--- src/rtl/register_file_if.sv ---
// Register file access bundle: one write port, two registered read ports.
// Master drives requests, slave returns read data and valid strobes.
interface register_file_if #(
  parameter int DATA_W = 32,
  parameter int ADDR_W = 5
);
  logic              we;
  logic [ADDR_W-1:0] waddr;
  logic [DATA_W-1:0] wdata;
  logic              re_a;
  logic [ADDR_W-1:0] raddr_a;
  logic [DATA_W-1:0] rdata_a;
  logic              rvalid_a;
  logic              re_b;
  logic [ADDR_W-1:0] raddr_b;
  logic [DATA_W-1:0] rdata_b;
  logic              rvalid_b;

  modport master (
    output we, waddr, wdata,
    output re_a, raddr_a, re_b, raddr_b,
    input  rdata_a, rvalid_a, rdata_b, rvalid_b
  );

  modport slave (
    input  we, waddr, wdata,
    input  re_a, raddr_a, re_b, raddr_b,
    output rdata_a, rvalid_a, rdata_b, rvalid_b
  );
endinterface

--- src/rtl/register_file.sv ---
// Flop-based architectural register file, 1W/2R, registered reads
// with write-first bypass and optional hardwired zero entry.
module register_file #(
  parameter int DATA_W   = 32,
  parameter int ADDR_W   = 5,
  parameter int ZERO_REG = 1
) (
  input logic            clk,
  input logic            rst_n,
  register_file_if.slave bus
);

  localparam int N = 2 ** ADDR_W;

  logic [DATA_W-1:0] mem [N];
  logic              wr_en;
  logic [DATA_W-1:0] nxt_a;
  logic [DATA_W-1:0] nxt_b;
  logic [DATA_W-1:0] rd_a;
  logic [DATA_W-1:0] rd_b;
  logic              rv_a;
  logic              rv_b;

  // Zero entry wins over the bypass, so a write to 0 never leaks out.
  function automatic logic [DATA_W-1:0] pick(
    input logic [ADDR_W-1:0] a,
    input logic              w,
    input logic [ADDR_W-1:0] wa,
    input logic [DATA_W-1:0] wd,
    input logic [DATA_W-1:0] st
  );
    if (ZERO_REG != 0 && a == '0)
      return '0;
    else if (w && wa == a)
      return wd;
    else
      return st;
  endfunction

  always_comb begin
    wr_en = bus.we && !(ZERO_REG != 0 && bus.waddr == '0);
    nxt_a = pick(bus.raddr_a, bus.we, bus.waddr,
                 bus.wdata, mem[bus.raddr_a]);
    nxt_b = pick(bus.raddr_b, bus.we, bus.waddr,
                 bus.wdata, mem[bus.raddr_b]);
  end

  always_ff @(posedge clk or negedge rst_n) begin
    if (!rst_n) begin
      for (int i = 0; i < N; i++)
        mem[i] <= '0;
    end else if (wr_en) begin
      mem[bus.waddr] <= bus.wdata;
    end
  end

  always_ff @(posedge clk or negedge rst_n) begin
    if (!rst_n) begin
      rd_a <= '0;
      rv_a <= 1'b0;
      rd_b <= '0;
      rv_b <= 1'b0;
    end else begin
      rv_a <= bus.re_a;
      rv_b <= bus.re_b;
      if (bus.re_a)
        rd_a <= nxt_a;
      if (bus.re_b)
        rd_b <= nxt_b;
    end
  end

  assign bus.rdata_a  = rd_a;
  assign bus.rvalid_a = rv_a;
  assign bus.rdata_b  = rd_b;
  assign bus.rvalid_b = rv_b;

endmodule

--- src/flat_wrapper.sv ---
// flat-port wrapper written by rule: the top's interface ports become plain ports
module register_file_flat 
#(
  parameter int DATA_W   = 32,
  parameter int ADDR_W   = 5,
  parameter int ZERO_REG = 1
)
  (clk, rst_n, bus_we, bus_waddr, bus_wdata, bus_re_a, bus_raddr_a, bus_re_b, bus_raddr_b, bus_rdata_a, bus_rvalid_a, bus_rdata_b, bus_rvalid_b);
  register_file_if #(.DATA_W(DATA_W), .ADDR_W(ADDR_W)) bus_i ();
  input logic clk;
  input logic rst_n;
  input wire logic [$bits(bus_i.we)-1:0] bus_we;
  input wire logic [$bits(bus_i.waddr)-1:0] bus_waddr;
  input wire logic [$bits(bus_i.wdata)-1:0] bus_wdata;
  input wire logic [$bits(bus_i.re_a)-1:0] bus_re_a;
  input wire logic [$bits(bus_i.raddr_a)-1:0] bus_raddr_a;
  input wire logic [$bits(bus_i.re_b)-1:0] bus_re_b;
  input wire logic [$bits(bus_i.raddr_b)-1:0] bus_raddr_b;
  output wire logic [$bits(bus_i.rdata_a)-1:0] bus_rdata_a;
  output wire logic [$bits(bus_i.rvalid_a)-1:0] bus_rvalid_a;
  output wire logic [$bits(bus_i.rdata_b)-1:0] bus_rdata_b;
  output wire logic [$bits(bus_i.rvalid_b)-1:0] bus_rvalid_b;
  assign bus_i.we = bus_we;
  assign bus_i.waddr = bus_waddr;
  assign bus_i.wdata = bus_wdata;
  assign bus_i.re_a = bus_re_a;
  assign bus_i.raddr_a = bus_raddr_a;
  assign bus_i.re_b = bus_re_b;
  assign bus_i.raddr_b = bus_raddr_b;
  assign bus_rdata_a = bus_i.rdata_a;
  assign bus_rvalid_a = bus_i.rvalid_a;
  assign bus_rdata_b = bus_i.rdata_b;
  assign bus_rvalid_b = bus_i.rvalid_b;
  register_file #(.DATA_W(DATA_W), .ADDR_W(ADDR_W), .ZERO_REG(ZERO_REG)) u_core (.clk(clk), .rst_n(rst_n), .bus(bus_i));
endmodule
--- config.mk ---
export PLATFORM = ihp-sg13g2
export DESIGN_NAME = register_file_flat
export DESIGN_NICKNAME = d
export VERILOG_FILES = /design/src/rtl/register_file_if.sv /design/src/rtl/register_file.sv /design/src/flat_wrapper.sv
export SDC_FILE = /design/constraint.sdc
export NUM_CORES = 2
export LEC_CHECK = 0
export BUFFER_PORTS_ARGS = -buffer_cell sg13g2_buf_2
export CAP_MARGIN = 20
export CELL_PAD_IN_SITES_DETAIL_PLACEMENT = 2
export CELL_PAD_IN_SITES_GLOBAL_PLACEMENT = 2
export CORE_UTILIZATION = 49
export CTS_BUF_LIST = sg13g2_buf_4
export DETAILED_ROUTE_END_ITERATION = 8
export HOLD_SLACK_MARGIN = 0.12
export PLACE_DENSITY_LB_ADDON = 0.1
export SLEW_MARGIN = 20
export SYNTH_ARGS = -nofsm -noshare
export SYNTH_HDL_FRONTEND = slang
export SYNTH_SLANG_ARGS = --single-unit
--- constraint.sdc ---
create_clock -name clk -period 1.43 [get_ports clk]
set_input_delay 0.2145 -clock clk [delete_from_list [all_inputs] [get_ports clk]]
set_output_delay 0.2145 -clock clk [all_outputs]
set_load 0.05 [all_outputs]
* Word-level counts from Yosys, hierarchy flattened
Cells that the tools add are included. Widths: inputs -> output; s select.
Word-level totals: register bits 1090, bits of input ports 52, word-level logic and storage cells 66
Cells by class: order comparisons 4, eq/ne operators 2, multiplexer cells 13, bitwise logic cells 3, reduce and logical (&&, ||, !) cells 8
Operators by type and width (number):
- $bwmux 1024 | 1
- $bmux 32 s5 | 2
- $mux 32 | 9
- $demux 32 s5 | 1
- $ge 6x6->1 const B | 3
- $not 5->6 | 3
- $logic_not 5->1 | 3
- $eq 5x5->1 | 2
- $lt 6x1->1 const B | 1
- $logic_and 1x1->1 | 4
- $logic_not 1->1 | 1

* Longest topological paths before layout
depth in word-level cells 6, depth in mapped cells 10

* Worst setup path after synthesis
OpenSTA, ideal clock, no wires.
kind input to register, start in bus_raddr_a[1], end reg u_core.rd_a[12], in the netlist u_core.bus.rdata_a[12], data arrival time 1219 ps, required time 1306 ps, setup slack 87 ps, cell stages on the path 7, path buffers 3, cell sequence buf_16 -> buf_4 -> buf_2 -> mux4_1 -> mux4_1 -> a221oi_1 -> nand2_1
On the way: longest elaborated chain between the ends 6, elaborated cells on any way between the ends 9
Ends and longest elaborated chain:
- from (decl) | line flat_wrapper.sv:16 | input wire logic [$bits(bus_i.raddr_a)-1:0] bus_raddr_a;
- $not 5->6 (not written as such) | line register_file.sv:43 | bus.wdata, mem[bus.raddr_a]);
- $bmux 32 s5 | line register_file.sv:43
- $mux 32 (not written as such) (2 in series) | line register_file.sv:43
- $mux 32 | line register_file.sv:34 | else if (w && wa == a)
- $mux 32 * | line register_file.sv:32 | if (ZERO_REG != 0 && a == '0)
- to (signal assigned) | line register_file.sv:67 | rd_a <= nxt_a;
- to (decl) | line register_file.sv:19 | logic [DATA_W-1:0] rd_a;
Every way passes the cells marked *; elsewhere a longest branch is shown, timed or not. The select of a mux whose other input is x is not followed. A chain may end at the register's enable or synchronous reset.

* Worst setup path after layout
start in bus_raddr_a[1], end reg u_core.rd_a[4], in the netlist u_core.bus.rdata_a[4]
The elaborated chain is that of the path after synthesis.

==> impl_metrics.tcl <==
set metrics [dict create \
    synth_cell_types 31 \
    seqCellArea_um2 51900 \
    grt_overflow 0 \
    multiInputGateArea_um2 45800 \
    antenna_found_initial 1 \
    p_seq_share_pct 64.5 \
    fp.dieH_um 494 \
    syn_nets 4141 \
    crit_fanout 7 \
    vias 42400 \
    design_area_um2 122000 \
    r2r_end "u_core.bus.rdata_b[11]$_DFFE_PN0P_" \
    crit_required_ns 1.97 \
    reg2reg_setup_slack_ns 0.24 \
    cp_data_arrival_time_ns 1.97 \
    h-tree-depth 5 \
    wire_per_inst_um 59.5 \
    setup_viol 0 \
    fanout_violations 1 \
    rows 121 \
    num_io_pins 118 \
    synth.top_cells.by_area "dfrbpq_1, mux2_1, mux4_1" \
    wl_metal4_mm 13.4 \
    ir_worst_vdd_mv 11.4 \
    slew_headroom_pct 79.8 \
    synth.top_cell.area_share_pct 50.2 \
    whs_path_depth 7 \
    start_util_pct 49.2 \
    max_cap_viol_count 0 \
    die_x_um 494 \
    drtIter0Drc 3223 \
    clock_skew_ns 0.0345 \
    layout_min_cycle_time_ns 1.43 \
    combPwrFrac_pct 16.5 \
    wl_metal2_mm 161 \
    status "finished, violations left" \
    ys_ff_latch 1058 \
    portBuffers 117 \
    grt_pass1_wl_mm 440 \
    p_leak_nw 6470 \
    drc 0 \
    fillers 10700 \
    nets 5276 \
    ant_nets 0 \
    clk_path_buf_depth 4 \
    die_area_um2 244000 \
    cts_buffers 241 \
    grt_util_all_layers_pct 16.4 \
    drt_pass1_iterations 5 \
    dr_wl_metal3_mm 144 \
    min_path_type "in -> reg" \
    synth.avg_cell_area_um2 25.3 \
    cp-start-kind "input port" \
    insertion_delay_ns 0.69 \
    coreArea_um2 210000 \
    place_area_um2 116000 \
    vias_per_cell 7.93 \
    grt_max_degree 17 \
    stdcell_count 5347 \
    nWellTaps 0 \
    gp_congestion 0.501 \
    final_common_cell "mux2_1" \
    layout_common_cells "mux2_1, dfrbpq_1, buf_1" \
    yosysSeqAreaShare_pct 50.2 \
    p_per_area_nw_per_um2 641 \
    drive_gt1_share_pct 20.8 \
    synth_cells 4089 \
    syn_to_final_growth_pct 18.3 \
    whs_endpoint "u_core.bus.rdata_b[12]$_DFFE_PN0P_" \
    grt_pass1_vias 44600 \
    holdCritStartpoint "bus_raddr_b[3]" \
    endpoint_kind "flip-flop" \
    hpwlAfterDp_mm 240 \
    maxSlewViolCount 0 \
    fmax_mhz 700 \
    r2r_cells 6 \
    antennaDiodeCount 0 \
    root_buffer "buf_4" \
    hold_viol 0 \
    clkPwrFrac_pct 19.0 \
    syn_area_um2 103000 \
    crit_type "in -> reg" \
    p_int_mw 61.4 \
    violations "max-fanout violations" \
    worstMarginPinSlew_ns 0.506 \
    fin_crit_sh_pct 99.9 \
    r2r_start "u_core.mem[427]$_DFFE_PN0P_" \
    place_inst 4904 \
    ys_warn_count 1 \
    clk_pin_slew_ns 0.05 \
    cts_tree "built" \
    top_layer "Metal5" \
    yosys.area.top_type "dfrbpq_1" \
    wl_mm 318 \
    swShare_pct 21.6 \
    clock_sinks 1058 \
    power_switching_mw 16.9 \
]
cell families (layout without fill, tap and decap cells):
kind of cell	Yosys count	in the layout	share of synthesized area, %
mux	1529	1529	35.4
compound gates	376	376	3.90
xor+xnor	10	10	0.140
flops	1058	1058	50.2
buf+inv	526	1784	5.56
simple gates	590	590	4.81
what timing repair did:
item / in CTS / in global routing
resized for setup: 5 / 77
endpoints found under the setup margin: 9 / 41
endpoints found under the hold margin: 1097 / 66
setup buffers: 0 / 1
hold buffers: 52 / 24
state kept, by name, summed over array words and instances, names as in the netlist:
signal and cells:
u_core.bus.rdata_a 32, u_core.bus.rdata_b 32, u_core.bus.rvalid_a 1, u_core.bus.rvalid_b 1, u_core.mem 992
synth_stat cells:
cell      count
a21o_1        6
a21oi_1      32
a21oi_2       1
a221oi_1     69
a22oi_1     123
and2_1       14
and3_1        2
and4_1        1
buf_1       182
buf_16        1
buf_2       139
buf_4       151
buf_8        35
dfrbpq_1   1058
inv_1        16
inv_2         2
mux2_1     1085
mux4_1      444
nand2_1     148
nand2b_1    136
nand3_1     101
nand4_1       7
nor2_1       94
nor2_2        3
nor2b_1      21
nor3_1       48
nor4_1        7
o21ai_1     145
or2_1         5
or4_1         3
xnor2_1      10
cell type report:
| type | instances | area share [%] |
|---|---|---|
| sequential | 1058 | 42.4 |
| multi-input combinational | 2505 | 37.4 |
| timing repair buffer | 1400 | 16.6 |
| clock buffer | 241 | 2.86 |
| clock inverter | 125 | 0.641 |
| inverter | 18 | 0.0831 |
worst max path at each step:
stage | depth (start not counted) | start | end | slack, ns
6_report | 11 | bus_raddr_a[1] | u_core.bus.rdata_a[4]$_DFFE_PN0P_ | 0.001
5_1_grt | 1 | u_core.bus.rdata_a[10]$_DFFE_PN0P_ | bus_rdata_a[10] | -0.005
4_1_cts | 1 | u_core.bus.rdata_b[1]$_DFFE_PN0P_ | bus_rdata_b[1] | 0.007
3_5_place_dp | 12 | bus_raddr_a[0] | u_core.bus.rdata_a[22]$_DFFE_PN0P_ | -0.93
3_3_place_gp | 8 | bus_waddr[3] | u_core.mem[609]$_DFFE_PN0P_ | -0.42
2_1_floorplan | 7 | bus_raddr_a[1] | u_core.bus.rdata_a[12]$_DFFE_PN0P_ | 0.09
critical path: stages:
cell,delay [ns]
dlygate4sd3_1,0.34
buf_2,0.12
buf_8,0.11
buf_8,0.09
nor2b_1,0.21
buf_4,0.21
a221oi_1,0.13
nor3_1,0.19
a21o_1,0.13
a21oi_1,0.10
o21ai_1,0.11
metal layers:
metal	global-route usage (%)	vias to the layer above
Metal1	-	19100
Metal2	39.1	21900
Metal3	26.6	1294
Metal4	1.10	26
Metal5	0	-
stage by stage:
stage / setup slack (ns) / hold slack [ns] / TNS, ns / util (%) / total power, mW
floorplan: 0.0870 / 0.247 / 0 / - / 58.1
finish: 0.00121 / 0.172 / 0 / 58.2 / 78.3
global placement: -0.419 / 0.286 / -101.65 / 55.4 / 62.3
detailed placement: -0.931 / 0.295 / -154.12 / 55.4 / 63.2
global route: -0.00547 / 0.124 / -0.00994 / 58.2 / 80.4
CTS: 0.00725 / 0.120 / 0 / 57.9 / 77.5
power by group through the flow:
stage	logic, mW	clock network, mW	registers, mW
after floorplan	8.11	0	49.9
after global placement	12.0	0	50.4
after detailed placement	12.4	0	50.9
after CTS	12.6	14.5	50.4
after global routing	13.6	15.8	50.9
final	12.9	14.9	50.6
Note: power is estimated with default switching activity, not from simulation.
